Note: the PDK is modified. The flow below ran on IHP SG13G2 with a modified .lib file, in which the cells' delays, pin capacitances and power were randomly rescaled. The results are therefore not those of the original IHP SG13G2. The other PDK files (.lef, .gds, wire RC) are unchanged.

## src/rtl/sprite_draw_engine.sv

```systemverilog
// ============================================================================
// Module   : sprite_draw_engine
// Purpose  : Writer side of the CHIP-8 VRAM. Executes DRW (XOR sprite draw
//            with collision detection) and CLS for the CPU core. Sprite rows
//            are fetched from main RAM; 1bpp VRAM is read-modify-written
//            through this block's own port (the video scanner uses the other).
//            VRAM byte address = {8'b0, y[4:0], x[5:3]}, pixel x at bit x[2:0]
//            (bit 0 = leftmost pixel of the byte).
// Ports    : clk_in, rst_in (async, active-low)
//            draw_start_in / cls_start_in : 1-cycle start pulses
//            x_in, y_in, n_in, i_addr_in  : DRW operands (sampled at start)
//            mem_addr_out / mem_data_in   : main-RAM read port
//            vram_addr_out, vram_data_in, vram_data_out, vram_we_out : VRAM port
//            busy_out, done_out, collision_out : status to the CPU core
// Revision : 1.0 - initial release
// ============================================================================
`default_nettype none

module sprite_draw_engine #(
  parameter int MEM_LATENCY  = 2,
  parameter int VRAM_LATENCY = 2,
  parameter int CLIP_EDGES   = 1
) (
  input  logic        clk_in,
  input  logic        rst_in,
  input  logic        draw_start_in,
  input  logic        cls_start_in,
  input  logic [7:0]  x_in,
  input  logic [7:0]  y_in,
  input  logic [3:0]  n_in,
  input  logic [11:0] i_addr_in,
  output logic [11:0] mem_addr_out,
  input  logic [7:0]  mem_data_in,
  output logic [15:0] vram_addr_out,
  input  logic [7:0]  vram_data_in,
  output logic [7:0]  vram_data_out,
  output logic        vram_we_out,
  output logic        busy_out,
  output logic        done_out,
  output logic        collision_out
);

  localparam logic [3:0] IDLE  = 4'd0;
  localparam logic [3:0] FETCH = 4'd1;
  localparam logic [3:0] RD_L  = 4'd2;
  localparam logic [3:0] WR_L  = 4'd3;
  localparam logic [3:0] RD_R  = 4'd4;
  localparam logic [3:0] WR_R  = 4'd5;
  localparam logic [3:0] NEXT  = 4'd6;
  localparam logic [3:0] CLEAR = 4'd7;
  localparam logic [3:0] DONE  = 4'd8;

  // Last cycle of each hold window: address held LATENCY+1 cycles.
  localparam logic [7:0] MEM_LAST  = 8'(MEM_LATENCY);
  localparam logic [7:0] VRAM_LAST = 8'(VRAM_LATENCY);
  localparam logic       CLIP      = (CLIP_EDGES != 0);

  logic [3:0]  state;
  logic [7:0]  cnt;        // latency counter, doubles as CLS address
  logic [2:0]  xo;         // pixel offset within the first byte
  logic [2:0]  xb;         // first column byte
  logic [4:0]  yr;         // start row
  logic [3:0]  row;        // current sprite row
  logic [3:0]  n_rows;
  logic [11:0] i_base;
  logic [15:0] pat;        // shifted row pattern, [7:0] left byte, [15:8] right
  logic [7:0]  old;        // VRAM byte captured by the read phase
  logic        collision;

  // x_in[7:6] and y_in[7:5] are ignored: coordinates wrap on screen size.
  logic unused_bits;
  assign unused_bits = ^{x_in[7:6], y_in[7:5]};

  logic [7:0]  sprite_rev;
  logic [15:0] row_pat;
  logic [4:0]  y_tgt;
  logic [2:0]  xb_right;
  logic [4:0]  row_nxt;
  logic [5:0]  y_nxt;
  logic        last_row;
  logic        skip_right;

  always_comb begin
    // Sprite MSB is the leftmost pixel but VRAM bit 0 is leftmost.
    sprite_rev = '0;
    for (int b = 0; b < 8; b++) begin
      sprite_rev[b] = mem_data_in[7-b];
    end
    row_pat    = {8'b0, sprite_rev} << xo;
    y_tgt      = yr + {1'b0, row};
    xb_right   = xb + 3'd1;             // wraps 7 -> 0 for the non-clipping case
    row_nxt    = {1'b0, row} + 5'd1;
    y_nxt      = {1'b0, yr} + {1'b0, row_nxt};
    // ">=" lets n==0 finish straight from NEXT without any fetch.
    last_row   = (row_nxt >= {1'b0, n_rows}) || (CLIP && (y_nxt > 6'd31));
    skip_right = (xo == 3'd0) || (CLIP && (xb == 3'd7));
  end

  always_ff @(posedge clk_in or negedge rst_in) begin
    if (!rst_in) begin
      state     <= IDLE;
      cnt       <= '0;
      xo        <= '0;
      xb        <= '0;
      yr        <= '0;
      row       <= '0;
      n_rows    <= '0;
      i_base    <= '0;
      pat       <= '0;
      old       <= '0;
      collision <= 1'b0;
    end else begin
      case (state)
        IDLE: begin
          cnt <= '0;
          if (cls_start_in) begin
            collision <= 1'b0;
            state     <= CLEAR;
          end else if (draw_start_in) begin
            xo        <= x_in[2:0];
            xb        <= x_in[5:3];
            yr        <= y_in[4:0];
            row       <= '0;
            n_rows    <= n_in;
            i_base    <= i_addr_in;
            collision <= 1'b0;
            state     <= (n_in == 4'd0) ? NEXT : FETCH;
          end
        end
        FETCH: begin
          if (cnt == MEM_LAST) begin
            pat   <= row_pat;
            cnt   <= '0;
            state <= RD_L;
          end else begin
            cnt <= cnt + 8'd1;
          end
        end
        RD_L: begin
          if (cnt == VRAM_LAST) begin
            old   <= vram_data_in;
            cnt   <= '0;
            state <= WR_L;
          end else begin
            cnt <= cnt + 8'd1;
          end
        end
        WR_L: begin
          collision <= collision | (|(old & pat[7:0]));
          state     <= skip_right ? NEXT : RD_R;
        end
        RD_R: begin
          if (cnt == VRAM_LAST) begin
            old   <= vram_data_in;
            cnt   <= '0;
            state <= WR_R;
          end else begin
            cnt <= cnt + 8'd1;
          end
        end
        WR_R: begin
          collision <= collision | (|(old & pat[15:8]));
          state     <= NEXT;
        end
        NEXT: begin
          cnt <= '0;
          if (last_row) begin
            state <= DONE;
          end else begin
            row   <= row_nxt[3:0];
            state <= FETCH;
          end
        end
        CLEAR: begin
          if (cnt == 8'hFF) begin
            state <= DONE;
          end
          cnt <= cnt + 8'd1;
        end
        DONE: begin
          state <= IDLE;
        end
        default: begin
          state <= IDLE;
        end
      endcase
    end
  end

  // Outputs decode from state so an asynchronous reset clears them at once.
  always_comb begin
    mem_addr_out  = '0;
    vram_addr_out = '0;
    vram_data_out = '0;
    vram_we_out   = 1'b0;
    case (state)
      FETCH: mem_addr_out = i_base + {8'b0, row};
      RD_L:  vram_addr_out = {8'b0, y_tgt, xb};
      WR_L: begin
        vram_addr_out = {8'b0, y_tgt, xb};
        vram_data_out = old ^ pat[7:0];
        vram_we_out   = 1'b1;
      end
      RD_R:  vram_addr_out = {8'b0, y_tgt, xb_right};
      WR_R: begin
        vram_addr_out = {8'b0, y_tgt, xb_right};
        vram_data_out = old ^ pat[15:8];
        vram_we_out   = 1'b1;
      end
      CLEAR: begin
        vram_addr_out = {8'b0, cnt};
        vram_we_out   = 1'b1;
      end
      default: ;
    endcase
  end

  assign busy_out      = (state != IDLE);
  assign done_out      = (state == DONE);
  assign collision_out = collision;

endmodule

`default_nettype wire

```

## config.mk

```make
export PLATFORM = ihp-sg13g2
export DESIGN_NAME = sprite_draw_engine
export DESIGN_NICKNAME = d
export VERILOG_FILES = /design/src/rtl/sprite_draw_engine.sv
export SDC_FILE = /design/constraint.sdc
export NUM_CORES = 1
export LEC_CHECK = 0
export BUFFER_PORTS_ARGS = -buffer_cell sg13g2_buf_4
export CORE_MARGIN = 20
export CORE_UTILIZATION = 55
export CTS_CLUSTER_DIAMETER = 50
export DETAILED_ROUTE_END_ITERATION = 8
export LIB_FILES = /design/modified/sg13g2_stdcell_typ_1p20V_25C.lib
export PLACE_DENSITY = 0.81
export RECOVER_POWER = 100
export SYNTH_ARGS = -nofsm -noshare
export SYNTH_HDL_FRONTEND = slang
export SYNTH_SLANG_ARGS = --single-unit
```

## constraint.sdc

```tcl
create_clock -name clk_in -period 2.2 [get_ports clk_in]
set_input_delay 0.44 -clock clk_in [delete_from_list [all_inputs] [get_ports clk_in]]
set_output_delay 0.44 -clock clk_in [all_outputs]
set_load 0.01 [all_outputs]
```

## ihp-sg13g2_excerpts/config.mk

```make
# Excerpt of ihp-sg13g2/config.mk
# The design's config.mk overrides what is set with ?=.
export DONT_USE_CELLS += \
sg13g2_lgcp_1 \
sg13g2_sighold \
sg13g2_slgcp_1 \
sg13g2_dfrbp_2
export MIN_ROUTING_LAYER    ?= Metal2
export MAX_ROUTING_LAYER    ?= Metal5
```

## ihp-sg13g2_excerpts/tech.lef

```lef
# Excerpt of ihp-sg13g2/lef/sg13g2_tech.lef
LAYER Metal2
  TYPE ROUTING ;
  DIRECTION VERTICAL ;
  PITCH 0.48 ;
  WIDTH 0.20 ;
END Metal2
LAYER Metal3
  TYPE ROUTING ;
  DIRECTION HORIZONTAL ;
  PITCH 0.42 ;
  WIDTH 0.20 ;
END Metal3
LAYER Metal4
  TYPE ROUTING ;
  DIRECTION VERTICAL ;
  PITCH 0.48 ;
  WIDTH 0.20 ;
END Metal4
LAYER Metal5
  TYPE ROUTING ;
  DIRECTION HORIZONTAL ;
  PITCH 0.42 ;
  WIDTH 0.20 ;
END Metal5
# Excerpt of ihp-sg13g2/lef/sg13g2_stdcell.lef
SITE CoreSite
  CLASS CORE ;
  SIZE 0.48 BY 3.78 ;
END CoreSite
```

## ihp-sg13g2_excerpts/setRC.tcl

```tcl
# Excerpt of ihp-sg13g2/setRC.tcl
# Resistance in kohm and capacitance in pF, per um of wire. Final timing uses extracted values instead.
set_layer_rc -layer Metal2 -resistance 2.53519E-03 -capacitance 1.69121E-04
set_layer_rc -layer Metal3 -resistance 1.54329E-03 -capacitance 1.82832E-04
set_layer_rc -layer Metal4 -resistance 6.31424E-04 -capacitance 1.66454E-04
set_layer_rc -layer Metal5 -resistance 6.84051E-04 -capacitance 8.57431E-05
set_wire_rc -signal -resistance 2.07259E-03 -capacitance 1.73072E-04
set_wire_rc -clock -resistance 2.48603E-03 -capacitance 1.44812E-04
```

## ihp-sg13g2_excerpts/modified/cells.lib

```liberty
/* modified .lib (not the original values) */
/* An excerpt, not the whole library; the values are the modified ones that the flow read. Cells:
   for some kinds of gate, the type with the most total area after synthesis (run 1). Some cells of
   the worst setup path after synthesis (run 1) are included. Some of that path's arcs have their
   delay table, with only the index points near the path's slews and loads. Of an arc's conditions,
   only those that set its delay on the path are kept. Further tables are examples, with their first
   few index points only. Other cells, attributes and tables are omitted. */
/* /design/modified/sg13g2_stdcell_typ_1p20V_25C.lib (modified) */
library (sg13g2_stdcell_typ_1p20V_25C) {
  delay_model : table_lookup;
  capacitive_load_unit (1,pf);
  leakage_power_unit : "1pW";
  time_unit : "1ns";
  voltage_unit : "1V";
  nom_voltage : 1.2;
  power_lut_template (POWER_7x7ds1) {
    variable_1 : input_transition_time;
    variable_2 : total_output_net_capacitance;
  }
  lu_table_template (TIMING_DELAY_7x7ds1) {
    variable_1 : input_net_transition;
    variable_2 : total_output_net_capacitance;
  }
  power_lut_template (passive_POWER_7x1ds1) {
    variable_1 : input_transition_time;
  }
  cell (sg13g2_a221oi_1) {
    area : 14.5152;
    pin (Y) {
      direction : "output";
      function : "!((A1*A2)+(B1*B2)+C1)";
      timing () {
        related_pin : "B1";
        timing_sense : negative_unate;
        timing_type : combinational;
        when : "(A1 * !A2 * B2 * !C1)";
        cell_rise (TIMING_DELAY_7x7ds1) {
          index_1 ("0.0186, 0.0966");
          index_2 ("0.001, 0.0234");
          values ( \
            "0.122158, 0.379177", \
            "0.156294, 0.417216" \
          );
        }
      }
    }
    pin (A1) {
      direction : "input";
      capacitance : 0.00243257;
    }
    pin (A2) {
      direction : "input";
      capacitance : 0.00246203;
    }
    pin (B1) {
      direction : "input";
      capacitance : 0.00239811;
    }
    pin (B2) {
      direction : "input";
      capacitance : 0.00247688;
    }
    pin (C1) {
      direction : "input";
      capacitance : 0.00234184;
    }
  }
  cell (sg13g2_a22oi_1) {
    area : 10.8486;
    cell_leakage_power : 238.848;
    pin (Y) {
      direction : "output";
      function : "!((A1*A2)+(B1*B2))";
    }
    pin (A1) {
      direction : "input";
      capacitance : 0.00254496;
    }
    pin (A2) {
      direction : "input";
      capacitance : 0.00253847;
    }
    pin (B1) {
      direction : "input";
      capacitance : 0.00249105;
    }
    pin (B2) {
      direction : "input";
      capacitance : 0.00247262;
    }
  }
  cell (sg13g2_and2_1) {
    area : 9.072;
    cell_leakage_power : 148.619;
    pin (X) {
      direction : "output";
      function : "(A*B)";
    }
    pin (A) {
      direction : "input";
      capacitance : 0.00193235;
    }
    pin (B) {
      direction : "input";
      capacitance : 0.00192745;
    }
  }
  cell (sg13g2_and3_1) {
    area : 12.7008;
    pin (X) {
      direction : "output";
      function : "(A*B*C)";
      timing () {
        related_pin : "C";
        timing_sense : positive_unate;
        timing_type : combinational;
        cell_rise (TIMING_DELAY_7x7ds1) {
          index_1 ("0.0186, 0.0966");
          index_2 ("0.001, 0.0234");
          values ( \
            "0.192546, 0.333466", \
            "0.24684, 0.388981" \
          );
        }
      }
    }
    pin (A) {
      direction : "input";
      capacitance : 0.00192715;
    }
    pin (B) {
      direction : "input";
      capacitance : 0.00191095;
    }
    pin (C) {
      direction : "input";
      capacitance : 0.00191708;
    }
  }
  cell (sg13g2_buf_1) {
    area : 7.2576;
    cell_leakage_power : 132.38;
    pin (X) {
      direction : "output";
      function : "A";
    }
    pin (A) {
      direction : "input";
      capacitance : 0.00181071;
    }
  }
  cell (sg13g2_buf_2) {
    area : 9.072;
    pin (X) {
      direction : "output";
      function : "A";
      timing () {
        related_pin : "A";
        timing_sense : positive_unate;
        timing_type : combinational;
        cell_rise (TIMING_DELAY_7x7ds1) {
          index_1 ("0.0186, 0.0966, 0.174");
          index_2 ("0.001, 0.0468");
          values ( \
            "0.0700854, 0.157753", \
            "0.116886, 0.205904", \
            "0.147166, 0.238036" \
          );
        }
      }
    }
    pin (A) {
      direction : "input";
      capacitance : 0.00209541;
    }
  }
  cell (sg13g2_dfrbpq_1) {
    area : 48.9888;
    cell_leakage_power : 428.833;
    pin (Q) {
      direction : "output";
      function : "IQ";
      timing () {
        related_pin : "CLK";
        timing_sense : non_unate;
        timing_type : rising_edge;
        cell_rise (TIMING_DELAY_7x7ds1) {
          index_1 ("0.0186, 0.0966");
          index_2 ("0.001, 0.0234");
          values ( \
            "0.187574, 0.265867", \
            "0.23266, 0.311642" \
          );
        }
      }
    }
    pin (CLK) {
      direction : "input";
      capacitance : 0.0025758;
      internal_power () {
        rise_power (passive_POWER_7x1ds1) {
          index_1 ("0.0186, 0.0966");
          values ( \
            "0.0113782, 0.0109803" \
          );
        }
      }
    }
    pin (D) {
      direction : "input";
      capacitance : 0.00132025;
    }
    pin (RESET_B) {
      direction : "input";
      capacitance : 0.00473059;
    }
    ff (IQ,IQN) {
      clear : "RESET_B'";
      clocked_on : "CLK";
      next_state : "D";
    }
  }
  cell (sg13g2_inv_1) {
    area : 5.4432;
    cell_leakage_power : 55.4428;
    pin (Y) {
      direction : "output";
      function : "!(A)";
      timing () {
        related_pin : "A";
        timing_sense : negative_unate;
        timing_type : combinational;
        cell_rise (TIMING_DELAY_7x7ds1) {
          index_1 ("0.0186, 0.0966");
          index_2 ("0.001, 0.0234, 0.039");
          values ( \
            "0.0292019, 0.120554, 0.181955", \
            "0.0565634, 0.180878, 0.244726" \
          );
        }
      }
    }
    pin (A) {
      direction : "input";
      capacitance : 0.00295347;
    }
  }
  cell (sg13g2_mux2_1) {
    area : 18.144;
    cell_leakage_power : 206.925;
    pin (X) {
      direction : "output";
      function : "(!S*A0)+(S*A1)";
      timing () {
        related_pin : "S";
        timing_sense : negative_unate;
        timing_type : combinational;
        when : "(A0 * !A1)";
        cell_fall (TIMING_DELAY_7x7ds1) {
          index_1 ("0.0186, 0.0966");
          index_2 ("0.001, 0.0234, 0.039");
          values ( \
            "0.185733, 0.274277, 0.322687", \
            "0.230469, 0.318916, 0.36749" \
          );
        }
      }
      internal_power () {
        related_pin : "S";
        rise_power (POWER_7x7ds1) {
          index_1 ("0.0186, 0.0966");
          index_2 ("0.001, 0.0234");
          values ( \
            "0.011346, 0.0118217", \
            "0.0112318, 0.0116834" \
          );
        }
      }
    }
    pin (A0) {
      direction : "input";
      capacitance : 0.0030308;
    }
    pin (A1) {
      direction : "input";
      capacitance : 0.00314422;
    }
    pin (S) {
      direction : "input";
      capacitance : 0.00550484;
    }
  }
  cell (sg13g2_nand2_1) {
    area : 7.2576;
    cell_leakage_power : 119.431;
    pin (Y) {
      direction : "output";
      function : "!(A*B)";
    }
    pin (A) {
      direction : "input";
      capacitance : 0.00285707;
    }
    pin (B) {
      direction : "input";
      capacitance : 0.00294834;
    }
  }
  cell (sg13g2_nand3_1) {
    area : 9.072;
    pin (Y) {
      direction : "output";
      function : "!(A*B*C)";
      timing () {
        related_pin : "C";
        timing_sense : negative_unate;
        timing_type : combinational;
        cell_fall (TIMING_DELAY_7x7ds1) {
          index_1 ("0.0186, 0.0966");
          index_2 ("0.001, 0.0234");
          values ( \
            "0.0617232, 0.207914", \
            "0.0895243, 0.241664" \
          );
        }
      }
    }
    pin (A) {
      direction : "input";
      capacitance : 0.00285097;
    }
    pin (B) {
      direction : "input";
      capacitance : 0.0029794;
    }
    pin (C) {
      direction : "input";
      capacitance : 0.00294938;
    }
  }
  cell (sg13g2_nor2_1) {
    area : 7.2576;
    cell_leakage_power : 126.873;
    pin (Y) {
      direction : "output";
      function : "!(A+B)";
      timing () {
        related_pin : "A";
        timing_sense : negative_unate;
        timing_type : combinational;
        cell_rise (TIMING_DELAY_7x7ds1) {
          index_1 ("0.0186, 0.0966");
          index_2 ("0.001, 0.0234, 0.039");
          values ( \
            "0.0524349, 0.216146, 0.32837", \
            "0.0820133, 0.25505, 0.367651" \
          );
        }
      }
    }
    pin (A) {
      direction : "input";
      capacitance : 0.00246295;
    }
    pin (B) {
      direction : "input";
      capacitance : 0.00236444;
    }
  }
  cell (sg13g2_o21ai_1) {
    area : 9.072;
    cell_leakage_power : 176.03;
    pin (Y) {
      direction : "output";
      function : "!((A1+A2)*B1)";
      timing () {
        related_pin : "B1";
        timing_sense : negative_unate;
        timing_type : combinational;
        when : "(!A1 * A2)";
        cell_rise (TIMING_DELAY_7x7ds1) {
          index_1 ("0.0186, 0.0966, 0.174");
          index_2 ("0.001, 0.0234");
          values ( \
            "0.0280461, 0.111133", \
            "0.0534914, 0.157564", \
            "0.0668882, 0.196292" \
          );
        }
      }
      internal_power () {
        related_pin : "B1";
        rise_power (POWER_7x7ds1) {
          index_1 ("0.0186, 0.0966, 0.174");
          index_2 ("0.001, 0.0234");
          values ( \
            "0.00169162, 0.0022046", \
            "0.00153842, 0.00196884", \
            "0.00168653, 0.00182435" \
          );
        }
      }
    }
    pin (A1) {
      direction : "input";
      capacitance : 0.00367499;
    }
    pin (A2) {
      direction : "input";
      capacitance : 0.00364125;
    }
    pin (B1) {
      direction : "input";
      capacitance : 0.0034985;
    }
  }
  cell (sg13g2_or3_1) {
    area : 12.7008;
    cell_leakage_power : 202.392;
    pin (X) {
      direction : "output";
      function : "(A+B+C)";
      timing () {
        related_pin : "A";
        timing_sense : positive_unate;
        timing_type : combinational;
        cell_rise (TIMING_DELAY_7x7ds1) {
          index_1 ("0.0186, 0.0966");
          index_2 ("0.001, 0.0234");
          values ( \
            "0.0787588, 0.16128", \
            "0.128639, 0.211642" \
          );
        }
      }
    }
    pin (A) {
      direction : "input";
      capacitance : 0.00285365;
    }
    pin (B) {
      direction : "input";
      capacitance : 0.00278039;
    }
    pin (C) {
      direction : "input";
      capacitance : 0.00264339;
    }
  }
  cell (sg13g2_tielo) {
    area : 7.2576;
    cell_leakage_power : 82.1442;
    pin (L_LO) {
      direction : "output";
      function : "0";
    }
  }
  cell (sg13g2_xnor2_1) {
    area : 14.5152;
    cell_leakage_power : 233.72;
    pin (Y) {
      direction : "output";
      function : "!(A^B)";
      timing () {
        related_pin : "A";
        timing_sense : non_unate;
        timing_type : combinational;
        cell_rise (TIMING_DELAY_7x7ds1) {
          index_1 ("0.0186, 0.0966, 0.174");
          index_2 ("0.001, 0.0234, 0.039");
          values ( \
            "0.0582038, 0.199464, 0.295691", \
            "0.0876734, 0.233884, 0.330501", \
            "0.105981, 0.263613, 0.361064" \
          );
        }
      }
    }
    pin (A) {
      direction : "input";
      capacitance : 0.00500339;
    }
    pin (B) {
      direction : "input";
      capacitance : 0.0045286;
    }
  }
}
```

Results with the modified .lib:
## Word level (Yosys, flattened, before mapping)

Index checks and enable logic that the tools add are counted.

| storage, ports and cells | value |
|---|---|
| bits in registers | 68 |
| input port bits | 52 |
| output and inout port bits | 40 |
| logic and storage cells | 92 |

| operators by class | value |
|---|---|
| $add $sub $neg | 6 |
| magnitude comparators | 2 |
| equal/unequal tests | 19 |
| shift-type cells | 1 |
| muxes and demuxes | 23 |
| bitwise logic cells | 7 |
| reductions and logical operators | 23 |

Operator list:

| kind | number |
|---|---|
| $pmux 8 s3 | 2 |
| $mux 4 | 10 |
| $pmux 4 s8 | 1 |
| $and 8x8->8 | 2 |
| $eq 4x3->1 const B | 4 |
| $pmux 8 s2 | 1 |
| $reduce_or 8->1 | 2 |
| $shl 8x3->16 | 1 |
| $xor 8x8->8 | 2 |
| $ne 2x2->1 const B | 7 |
| $add 12x4->12 | 1 |
| $mux 12 | 1 |
| $add 8x1->8 const B | 1 |
| $eq 4x2->1 const B | 2 |
| $eq 8x2->1 const B | 1 |
| $eq 8x8->1 const B | 1 |
| $logic_not 4->1 | 2 |
| $mux 8 | 1 |
| $pmux 4 s2 | 1 |
| $reduce_or 2->1 | 4 |
| $add 5x5->6 | 1 |
| $gt 6x5->1 const B | 1 |
| $reduce_and 2->1 | 3 |
| $reduce_bool 3->1 | 2 |
| 22 further kinds | 27 |

## Longest topological paths before layout

Gate-level depths: netlist (run 1).

| depth | value |
|---|---|
| depth after elaboration | 6 |
| gate-level depth with buffers | 10 |
| mapped depth without buffers | 8 |

## Least setup slack after synthesis (run 1)

No wires, ideal clock.

| timing | value |
|---|---|
| path type | flip-flop to flip-flop |
| from | register cnt[3] |
| to | register state[2] |
| setup time | 0.156 ns |
| data arrival time | 1.694 ns |
| required time | 2.044 ns |
| slack | 0.350 ns |
| cell stages (with the launch flop) | 11 |
| buffers on the path | 4 |
| period minus slack after synthesis | 1.850 ns |
| path through | dfrbpq_1 buf_8 and4_1 buf_4 and3_1 buf_2 nand3_1 a221oi_1 buf_2 mux2_1 o21ai_1 |

| on the way | value |
|---|---|
| word-level cells in the longest chain between the ends | 3 |
| elaborated cells on any way between the ends | 7 |
| those cells by class | eq/ne (6); reduce/logical (1) |

RTL lines:

| what | RTL line | RTL |
|---|---|---|
| from (decl) | 59 | `logic [7:0] cnt;` |
| from (signal assigned) | 136 | `cnt <= cnt + 8'd1;` |
| from (signal assigned) | 145 | `cnt <= cnt + 8'd1;` |
| from (signal assigned) | 158 | `cnt <= cnt + 8'd1;` |
| $eq 8x8->1 / $eq 8x2->1 (equally long branches) | -- |  |
| $ne 2x2->1 (no line) | -- |  |
| $reduce_and 5->1 (no line) * | -- |  |
| to (signal assigned) | 127 | `state <= (n_in == 4'd0) ? NEXT : FETCH;` |
| to (signal assigned) | 150 | `state <= skip_right ? NEXT : RD_R;` |
| to (decl) | 58 | `logic [3:0] state;` |

Mark *: on every way between the ends. The rest lies on a longest branch, timed or not.
A chain may end at the register's enable or synchronous reset.

## Final worst setup path (run 1)

| timing | value |
|---|---|
| from | register row[1] |
| to | output mem_addr_out[6] |

| on the way | value |
|---|---|
| word-level cells in the longest chain between the ends | 2 |

RTL lines:

| what | RTL line | RTL |
|---|---|---|
| from (decl) | 63 | `logic [3:0] row;` |
| from (signal assigned) | 170 | `row <= row_nxt[3:0];` |
| $add 12x4->12 | 197 | `FETCH: mem_addr_out = i_base + {8'b0, row};` |
| $mux 12 | 196 | `case (state)` |
| to (decl) | 32 | `output logic [11:0] mem_addr_out,` |

No other way between the ends.

## The excerpt's cells in the synthesized netlist (run 1)

Instances and area:

| cell | number | area of all instances (µm²) |
|---|---|---|
| dfrbpq_1 | 67 | 3,282.2 |
| mux2_1 | 62 | 1,124.9 |
| o21ai_1 | 52 | 471.7 |
| xnor2_1 | 27 | 391.9 |
| nor2_1 | 50 | 362.9 |
| nand2_1 | 46 | 333.8 |
| buf_1 | 41 | 297.6 |
| a22oi_1 | 19 | 206.1 |
| nand3_1 | 15 | 136.1 |
| inv_1 | 23 | 125.2 |
| buf_2 | 9 | 81.6 |
| a221oi_1 | 4 | 58.1 |
| and2_1 | 6 | 54.4 |
| and3_1 | 3 | 38.1 |
| or3_1 | 1 | 12.7 |
| tielo | 1 | 7.3 |
| other types (15) | 84 | 972.5 |
| total | 510 | 7,957.2 |

## Worst setup path after synthesis (run 1), arc by arc

No wires, ideal clock.

| start of the path | value |
|---|---|
| path type | flip-flop to flip-flop |
| launch clock arrival | 0.0000 ns |

Arc by arc:

| cell | arc | edge in and out | input transition (ns) | fanout | load capacitance (pF) | cell delay (ns) |
|---|---|---|---|---|---|---|
| dfrbpq_1 | CLK->Q | rise->rise | 0.0000 | 1 | 0.0070 | 0.1976 |
| buf_8 | A->X | rise->rise | 0.0481 | 6 | 0.0146 | 0.0944 |
| and4_1 | D->X | rise->rise | 0.0279 | 1 | 0.0031 | 0.2818 |
| buf_4 | A->X | rise->rise | 0.0736 | 5 | 0.0129 | 0.1376 |
| and3_1 | C->X | rise->rise | 0.0408 | 1 | 0.0021 | 0.2151 |
| buf_2 | A->X | rise->rise | 0.0555 | 5 | 0.0140 | 0.1174 |
| nand3_1 | C->Y | rise->fall | 0.0520 | 1 | 0.0024 | 0.0830 |
| a221oi_1 | B1->Y | fall->rise | 0.0514 | 1 | 0.0021 | 0.1496 |
| buf_2 | A->X | rise->rise | 0.1261 | 5 | 0.0162 | 0.1582 |
| mux2_1 | S->X | rise->fall | 0.0604 | 1 | 0.0034 | 0.2192 |
| o21ai_1 | B1->Y | fall->rise | 0.0506 | 1 | 0.0013 | 0.0398 |

| end of the path | value |
|---|---|
| data arrival time | 1.6936 ns |
| required time | 2.0441 ns |
| slack | 0.3505 ns |

Results with the modified .lib:
==> out/qor.txt, run 1 <==
outcome = finished, violations left
violated checks = max-fanout violations, negative setup slack
worst r2r dst = state[3]
PnR Total Power = 2.69 mW
antenna violations before repair = 0
vias in the first global route = 3769
drt via density = 6.08
Slew HR = 0.852
Pleak = 455 nW
area delta synth->final = 22.6%
Core ar. = 14100 um2
RR Startpoint = cnt[2]
layout net count = 674
layout cell share with drive strength beyond 1 = 0.213
Hold Startpoint = vram_data_in[5]
Placement Cell Area = 9000 um2
pwr dens = 276 nW/um2
fillers = 632
crit-path max FO = 8
area of the die = 25700 um2
diode count = 0
Synth Register Bits = 67
H-tree Lvls = 4
synth unique cells = 31
DPL Wire Length = 12500 um
Period minus WS final = 2.22 ns
endpoints failing setup = 2
Worst Hold Depth = 2
largest net degree at the start of global routing = 17
Initial DRC Count = 228
RSZ-0062 raised after global routing = true
Pre-antenna DRT Iters = 4
reg2reg setup slack = 0.19 ns
drt drc = 0
sequential cell area = 3290 um2
cts hold-fix bufs = 0
Clock transition at path regs = 0.04 ns
maxcap violations = 0
period utilization = 1.01
Metal2 WL = 8500 um
DIE WIDTH = 160 um
Setup crit end kind = output port
Die Y = 160 um
fin area = 9760 um2
mean post-synth cell area = 15.6 um2
IO Port Bufs = 78
Routed Metal3 length = 6840 um
IR drop worst, VDD = 2820 uV
DR WL/cell = 25.1 um
Congestion Overflow GR = 0
worst skew pair latency = 0.39 ns
Worst Setup SP = row[1]
antenna-violating nets left = 0
TritonCTS Buffers = 17
io pins = 92
Worst Skew = 0.00357 ns
Slew Viols, Final = 0
post-synthesis sequential area ratio = 0.412
WP data arrival = 1.78 ns
GPL Wtd Cong = 0.560
# Taps = 0
HP Class = in2reg
routed vias = 3847
Hold Vio Cnt, Final = 0
GRT Util Overall = 0.0828
final WL = 15900 um
CTS tree = done
initial core utilization = 0.566
Worst-Margin Slew = 0.371 ns
max-fanout violation count = 1
Worst Path Required = 1.76 ns
Metal4 WL post-DR = 538 um
hold path endpoint = old[5]
Syn Inst Count = 510
row count = 31
Final WS setup = -0.0184 ns
Clock Tree Buf Depth = 2
worst r2r path cells = 5
Multi-input gate area = 4110 um2
Root Buffer Master = buf_4
CP Class = reg2out
Primary FF master, synth = dfrbpq_1
fmax = 0.451 GHz
Worst setup SP type = flip-flop
CTS Sinks = 67
Mapped Area = 7960 um2
Yosys Warn Count = 1
first-pass GRT wire length = 24400 um
Core Util, Final = 0.694
Fin Setup TNS = -0.0358 ns
==> registers in the layout (all words and copies together) (netlist names) <==
name / flops
collision_out: 1
yr: 5
cnt: 8
state: 4
row: 4
pat: 15
old: 8
i_base: 12
xb: 3
n_rows: 4
xo: 3
==> worst max path at each step <==
stage                             endpoint  cells past startpoint
after global placement    vram_data_out[6]                      7
after floorplan                   state[2]                     10
after CTS                 vram_addr_out[7]                      8
after detailed placement  vram_data_out[4]                      7
after global routing      vram_addr_out[7]                      8
final                      mem_addr_out[6]                      9
==> report_power, final <==
group	internal (mW)	switching (mW)	total, mW
Clock	0.607	0.322	0.930
Sequential	1.65	0.00785	1.66
Combinational	0.0679	0.0411	0.109
==> layout by cell type (no fill, tap or decap), drive strengths merged <==
cell	n
a21o	7
buf	160
a22oi	19
tielo	8
a221oi	4
nand3	15
dlygate4sd2	2
nand4	4
nand2b	7
inv	36
nor2	50
xor2	7
xnor2	27
nor3	12
and3	3
and2	6
or3	1
mux2	62
nand2	46
nand3b	3
a21oi	20
nor2b	4
dfrbpq	67
nor4	8
or2	1
o21ai	52
and4	2
==> worst max-delay path: stages, from the launching register on <==
cell      delay (ns)
dfrbpq_2        0.26
buf_1           0.11
nor2_2          0.13
nor4_2          0.10
nor4_2          0.20
buf_8           0.17
nor2_1          0.07
xnor2_1         0.11
nor2_1          0.09
buf_4           0.15
==> through the flow <==
stage | hold WS (ns) | std cells | setup slack (ns)
5_1_grt | 0.254 | 633 | -0.153
6_report | 0.292 | 633 | -0.0184
3_5_place_dp | 0.348 | 591 | 0.166
4_1_cts | 0.272 | 629 | -0.00213
3_3_place_gp | 0.341 | 591 | 0.240
2_1_floorplan | 0.320 | 517 | 0.350
==> cells in the mapped netlist, types with 2 or more instances <==
cell type  count  area [um2]
a22oi_1       19         206
nor3_1        11        99.8
and3_1         3        38.1
dfrbpq_1      67        3280
nor4_1         7        76.2
nor2_1        50         363
and2_1         6        54.4
nand4_1        4        43.5
buf_2          9        81.6
and4_1         2        29.0
nand3_1       15         136
a21o_1         7        88.9
buf_8          4        94.3
inv_1         23         125
xor2_1         7         102
xnor2_1       27         392
nand2b_1       7        63.5
o21ai_1       52         472
nor2b_1        4        36.3
a221oi_1       4        58.1
a21oi_1       20         181
mux2_1        62        1120
buf_1         41         298
nand3b_1       3        38.1
buf_4          5        72.6
nand2_1       46         334
==> routing by layer <==
metal | track usage | vias to the layer above | part of all wire
Metal5 | 0 | - | 0
Metal2 | 0.220 | 1730 | 0.54
Metal4 | 0.000529 | 0 | 0.034
Metal3 | 0.123 | 99 | 0.43
Metal1 | - | 2018 | -
==> final cells by class <==
cell class                      count  share of cell area
Sequential cell                    67               0.338
Timing Repair Buffer              145               0.174
Clock buffer                       17              0.0402
Clock inverter                     13             0.00725
Inverter                           23              0.0132
Tie cell                            8             0.00595
Multi-Input combinational cell    360               0.421
==> logic make-up (layout without fill, tap and decap cells) <==
logic type	after synthesis	in the layout	share of synthesized area
AND/OR/NAND/NOR	162	162	0.172
AO/OA/AOI/OAI	102	102	0.126
buffers and inverters	82	198	0.0844
flip-flops	67	67	0.412
multiplexers	62	62	0.141
XOR/XNOR	34	34	0.0620
other	1	8	0.000912
==> repair_timing <==
action                                  in CTS  in global routing
setup buffers                                8                  5
pin swaps                                   11                 13
resized for setup                           18                 31
endpoints found under the setup margin      27                 27
No activity file was read; power rests on OpenSTA's default activity.
==> inputs of run 2 (changes only) <==
CORE_MARGIN = 25   (was 20)
RECOVER_POWER = 50   (was 100)
Results with the modified .lib:
==> out/qor.txt, run 2 (synthesized netlist as in run 1, its figures left out) <==
Core Util, Final = 0.704 (+0.00978)
Final WS setup = -0.00401 ns (+0.0144 ns)
slowest cell on the critical path = dfrbpq_2
area delta synth->final = 23.8%
RSZ-0062 raised after global routing = true
Worst Skew = 0.00554 ns (+0.00197 ns)
drt via density = 6.34 (+4.3%)
DR WL/cell = 26.9 um (+7.3%)
placed cells = 588 (-0.51%)
row count = 31 (unchanged)
maxcap violations = 0 (unchanged)
crit path buf inv count = 4 (+1)
CP Class = reg2out
Root Buffer Master = buf_4
max-fanout violation count = 1 (unchanged)
crit-path max cell delay = 0.24 ns (-0.02 ns)
GRT Util Overall = 0.0788 (-0.00406)
# Taps = 0 (unchanged)
Crit path max-delay family = simple AND/OR/NAND/NOR gates
H-tree Lvls = 4 (unchanged)
WP depth = 9 (unchanged)
Initial DRC Count = 407 (+79%)
final WL = 17200 um (+8.3%)
Placement Cell Area = 8970 um2 (-0.30%)
antenna violations before repair = 0 (unchanged)
antenna-violating nets left = 0 (unchanged)
pwr dens = 274 nW/um2 (-0.72%)
first-pass GRT wire length = 26200 um (+7.5%)
most common cell after layout, fill and taps aside = buf_4
outcome = finished, violations left
WP data arrival = 1.76 ns (-0.02 ns)
fillers = 609 (-3.6%)
Pleak = 448 nW (-1.6%)
Core ar. = 14000 um2 (-0.40%)
fmax = 0.454 GHz (+0.65%)
IO Port Bufs = 78 (unchanged)
diode count = 0 (unchanged)
top flop regs = pat (15), i_base (12)
largest reg by FF count = pat
CTS tree = done
Congestion Overflow GR = 0 (unchanged)
Slew HR = 0.859 (+0.00716)
Largest register FFs = 15 (unchanged)
Clock transition at path regs = 0.04 ns (about the same)
Cell Chain, Critical Path = buf_1, nor2_2, nor4_2, nor4_2, buf_8, buf_8, nand2b_1, a21oi_2, buf_8
fin area = 9850 um2 (+1.0%)
vias in the first global route = 4046 (+7.3%)
violated checks = max-fanout violations, negative setup slack
endpoints failing setup = 1 (-1)
fin cells = 639 (+0.95%)
Setup crit end kind = output port
Hold Vio Cnt, Final = 0 (unchanged)
GPL Wtd Cong = 0.539 (-3.7%)
period utilization = 1.00 (-0.00654)
DPL Wire Length = 13200 um (+5.7%)
TritonCTS Buffers = 17 (unchanged)
io pins = 92 (unchanged)
IR drop worst, VDD = 6140 uV (+120%)
layout cell share with drive strength beyond 1 = 0.228 (+0.0152)
Slew Viols, Final = 0 (unchanged)
Die Y = 170 um (+6.2%)
most frequent cells in the layout = buf_4 (73), buf_1 (64), mux2_1 (62)
Worst setup SP type = flip-flop
most numerous cell on the critical path = buf_8
largest net degree at the start of global routing = 17 (unchanged)
HP Class = in2reg
CTS Sinks = 67 (unchanged)
initial core utilization = 0.568 (+0.00227)
Clock Tree Buf Depth = 2 (unchanged)
worst r2r path cells = 6 (+1)
Worst-Margin Slew = 0.353 ns (-0.0180 ns)
worst skew pair latency = 0.39 ns (about the same)
PnR Total Power = 2.70 mW (+0.28%)
area of the die = 29000 um2 (+13%)
layout net count = 680 (+0.89%)
drt drc = 0 (unchanged)
crit-path max FO = 7 (-1)
DIE WIDTH = 170 um (+6.2%)
routed vias = 4049 (+5.3%)
Period minus WS final = 2.20 ns (-0.0144 ns)
Worst Hold Depth = 2 (unchanged)
Pre-antenna DRT Iters = 5 (+1)
Worst Path Required = 1.76 ns (about the same)
## run 2: cell types whose count changed in the layout (fill, tap and decap cells not counted), sizes merged
cell | before | now
buf | 160 | 168
dlygate4sd2 | 2 | 0
## run 2: routing by layer
metal	global-route usage	routed length, um	vias up	share of wire
Metal1	-	-	2023	-
Metal4	0.00172	772	8	0.045
Metal5	0	36	-	0.0021
Metal2	0.201	9060	1853	0.53
Metal3	0.121	7330	165	0.43
## run 2: worst paths after layout
| kind | endpoint | startpoint | slack (ns) |
|---|---|---|---|
| worst max-delay path | mem_addr_out[4] | row[1] | -0.004 |
| worst min-delay path | old[0] | vram_data_in[0] | 0.30 |
| max in group asynchronous | cnt[4] | rst_in | 1.13 |
| min in group asynchronous | xb[0] | rst_in | 0.62 |
| worst max register to register | state[0] | cnt[2] | 0.24 |
| worst min register to register | pat[9] | pat[9] | 0.36 |
## run 2: worst register-to-register path: stages, from the launching register on
cell and delay, ns:
dfrbpq_1 0.29, and4_1 0.38, and3_1 0.29, nand3_1 0.14
a221oi_1 0.34, and2_1 0.29, a22oi_1 0.08
## run 2: where the power goes
group	total (mW)	switching [mW]	internal [mW]
clock	0.937	0.330	0.607
sequential	1.66	0.00731	1.65
combinational	0.110	0.0421	0.0674
total	2.70	0.379	2.32
## run 2: cell type report
cell class	count	area, um2	share of cell area
tie cells	8	58.1	0.00589
flip-flops and latches	67	3310	0.335
clock buffers	17	392	0.0398
multi-input cells	360	4120	0.418
inverters	23	129	0.0131
repair buffers	151	1780	0.180
clock inverters	13	70.8	0.00718
## run 2: what timing repair did
action                     in CTS  in global routing
resized for setup              17                 46
gates cloned                    0                  0
setup buffers                  11                 12
pin swaps                       8                 18
hold buffers                    0                  0
setup endpoints to repair      27                 27
## run 2: metrics by stage
step | worst slack (ns) | TNS [ns] | hold WS [ns]
floorplan | 0.350 | 0 | 0.320
global placement | 0.220 | 0 | 0.339
detailed placement | 0.139 | 0 | 0.347
CTS | 0.00468 | 0 | 0.281
global route | -0.125 | -1.33 | 0.263
finish | -0.00401 | -0.00401 | 0.301
==> inputs of run 3 (changes only) <==
ABC_AREA = 1   (was default)
CTS_CLUSTER_DIAMETER = 120   (was 50)
PLACE_DENSITY = 0.82   (was 0.81)
Results with the modified .lib:
==> out/qor.txt, run 3 <==
layout net count = 727 (+6.9%)
max-fanout violation count = 1 (unchanged)
Synth Register Bits = 67 (unchanged)
Flop pwr share = 0.608 (-0.005)
Largest register FFs = 15 (unchanged)
routed vias = 4012 (-0.91%)
WP data arrival = 1.92 ns (+0.16 ns)
drt drc = 0 (unchanged)
slowest cell on the critical path = dfrbpq_2
IR drop worst, VDD = 3130 uV (-49%)
GPL Wtd Cong = 0.523 (-3.0%)
Primary FF master, synth = dfrbpq_1
worst r2r dst = yr[4]
Worst-Margin Slew = 0.324 ns (-0.0287 ns)
Placement Cell Area = 8530 um2 (-5.0%)
period utilization = 1.07 (+0.0720)
crit-path max FO = 3 (-4)
Routed Metal3 length = 7540 um (+2.9%)
drt via density = 5.85 (-7.7%)
placed cells = 614 (+4.4%)
RR Startpoint = state[3]
IO Port Bufs = 78 (unchanged)
largest reg by FF count = pat
# Taps = 0 (unchanged)
global-route track usage on Metal2 = 0.202 (+0.000538)
Place WS = 0.113 ns (-0.0265 ns)
switching power = 0.383 mW (+1.1%)
Clock Tree Buf Depth = 2 (unchanged)
Pre-antenna DRT Iters = 4 (-1)
most common cell after layout, fill and taps aside = buf_4
GRT Util Overall = 0.0821 (+0.00332)
Congestion Overflow GR = 0 (unchanged)
Slew Viols, Final = 0 (unchanged)
outcome = finished, violations left
fillers = 584 (-4.1%)
GR Util Metal3 = 0.131 (+0.00924)
post-synthesis sequential area ratio = 0.443 (+0.0302)
area fraction of the dominant cell type after synthesis = 0.443 (+0.0302)
top flop regs = pat (15), i_base (12)
mean post-synth cell area = 14.2 um2 (-9.3%)
pwr dens = 279 nW/um2 (+1.6%)
Die Y = 166 um (-2.4%)
Root Buffer Master = buf_4
Cell Chain, Critical Path = nand2_2, o21ai_1, nand2_2, nand2_2, nand2_2, nand2_2, nand4_1, buf_2, nor3_2, buf_2, nand4_1, nand2_1, nor2b_2, buf_4
diode count = 0 (unchanged)
Metal2 WL = 8490 um (-6.4%)
CTS tree = done
Clock transition at path regs = 0.05 ns (about the same)
synth cell count leaders = nand2_1 (72), o21ai_1 (68), dfrbpq_1 (67)
Metal4 usage = 0.00431 (+0.00259)
clock group share of total power = 0.354 (+0.007)
RSZ-0062 raised after global routing = true
fin area = 9570 um2 (-2.9%)
endpoints failing setup = 13 (+12)
Mapped Area = 7420 um2 (-6.8%)
Pleak = 381 nW (-15%)
Hold Vio Cnt, Final = 0 (unchanged)
HP Class = in2reg
worst skew pair latency = 0.40 ns (about the same)
antenna-violating nets left = 0 (unchanged)
hold path endpoint = yr[3]
Slew HR = 0.871 (+0.0115)
Initial DRC Count = 241 (-41%)
most numerous cell on the critical path = nand2_2
CTS Sinks = 67 (unchanged)
Core ar. = 13100 um2 (-6.7%)
fmax = 0.423 GHz (-6.7%)
worst r2r path cells = 8 (+2)
DPL Wire Length = 12600 um (-4.1%)
initial core utilization = 0.568 (-0.000569)
Most Crowded Layer GR = Metal2
reg2reg setup slack = 0.13 ns (-0.11 ns)
Metal4 WL post-DR = 728 um (-5.7%)
TritonCTS Buffers = 17 (unchanged)
Hold Startpoint = y_in[3]
largest net degree at the start of global routing = 17 (unchanged)
Internal Power = 2.28 mW (-1.7%)
Period minus WS final = 2.36 ns (+0.158 ns)
most common cell in the netlist = nand2_1
layout cell share with drive strength beyond 1 = 0.242 (+0.0135)
most frequent cells in the layout = buf_4 (72), nand2_1 (71), o21ai_1 (68)
Worst Path Required = 1.76 ns (about the same)
Worst Hold Depth = 3 (+1)
Setup crit end kind = output port
area of the die = 27600 um2 (-4.8%)
cell taking the most area after synthesis = dfrbpq_1
fin cells = 686 (+7.4%)
first-pass GRT wire length = 26000 um (-0.91%)
H-tree Lvls = 4 (unchanged)
vias in the first global route = 3974 (-1.8%)
antenna violations before repair = 0 (unchanged)
Syn Inst Count = 524 (+2.7%)
Core Util, Final = 0.733 (+0.0291)
Area contributors post-synth = dfrbpq_1 (44%), o21ai_1 (8.3%), nand2_1 (7.0%)
cts hold-fix bufs = 0 (unchanged)
sw frac = 0.144 (+0.00344)
synth unique cells = 31 (unchanged)
maxcap violations = 0 (unchanged)
crit-path max cell delay = 0.24 ns (about the same)
io pins = 92 (unchanged)
final WL = 16800 um (-2.6%)
Worst Skew = 0.00890 ns (+0.00336 ns)
Yosys Warn Count = 1 (unchanged)
row count = 30 (-3.2%)
CP Class = reg2out
Final WS setup = -0.162 ns (-0.158 ns)
Worst setup SP type = flip-flop
Comb power frac = 0.038 (-0.003)
DIE WIDTH = 166 um (-2.4%)
Fin Setup TNS = -1.27 ns (-1.26 ns)
DR WL/cell = 24.4 um (-9.3%)
area delta synth->final = 29.1%
violated checks = max-fanout violations, negative setup slack
run 3: cell count changes in the layout (fill, tap and decap cells not counted), sizes merged, moves of 16 or more:
cell / change
inv: +43
mux2: -38
nand2: +34
o21ai: +16
xnor2: -25
run 3: repair_timing:
item,CTS,global route
resized for setup,26,38
hold endpoints to repair,0,0
pin swaps,9,18
endpoints found under the setup margin,26,28
setup buffers,38,15
run 3: worst max-delay path, delay by kind of cell (launching register included):
family	cells	cell delay (ns)
simple gates	10	0.75
buf+inv	3	0.39
flops	1	0.24
compound gates	1	0.15
run 3: cells by family (layout without fill, tap and decap cells):
| family | after synthesis | after routing | synth area share |
|---|---|---|---|
| xor+xnor | 10 | 10 | 0.0196 |
| buf+inv | 93 | 248 | 0.0908 |
| mux | 24 | 24 | 0.0587 |
| flops | 67 | 67 | 0.443 |
| compound gates | 112 | 112 | 0.143 |
| simple gates | 217 | 217 | 0.245 |
| other cells | 1 | 8 | 0.000979 |
run 3: cell type report:
cell class              instances  area, um2  area share
multi-input cells             363       3570       0.373
flip-flops and latches         67       3290       0.344
repair buffers                152       1780       0.186
inverters                      66        403      0.0421
clock buffers                  17        392      0.0409
clock inverters                13       70.8     0.00739
tie cells                       8       58.1     0.00607
run 3: power groups by stage:
stage | logic (mW) | clock network [mW] | registers, mW
2_1_floorplan | 0.0304 | 0 | 1.64
3_3_place_gp | 0.0969 | 0 | 1.64
3_5_place_dp | 0.0993 | 0 | 1.64
4_1_cts | 0.0996 | 0.955 | 1.62
5_1_grt | 0.110 | 1.02 | 1.62
6_report | 0.101 | 0.943 | 1.62
run 3: worst max path at each step:
stage / startpoint / endpoint / slack [ns]
4_1_cts: i_base[1] / mem_addr_out[9] / -0.12
2_1_floorplan: row[0] / mem_addr_out[11] / 0.36
6_report: row[0] / mem_addr_out[11] / -0.16
5_1_grt: row[0] / mem_addr_out[11] / -0.33
3_3_place_gp: row[1] / mem_addr_out[11] / 0.21
3_5_place_dp: i_base[0] / mem_addr_out[11] / 0.11
run 3: through the flow:
step           hold WS [ns]  power [mW]
3_3_place_gp          0.349        1.74
3_5_place_dp          0.353        1.74
2_1_floorplan         0.317        1.67
5_1_grt               0.205        2.75
4_1_cts               0.242        2.68
6_report              0.253        2.67
run 3: per-layer routing:
metal   part of all wire  vias to the layer above
Metal3              0.45                      118
Metal2              0.51                     1813
Metal4             0.043                        0
Metal1                 -                     2081
Metal5                 0                        -
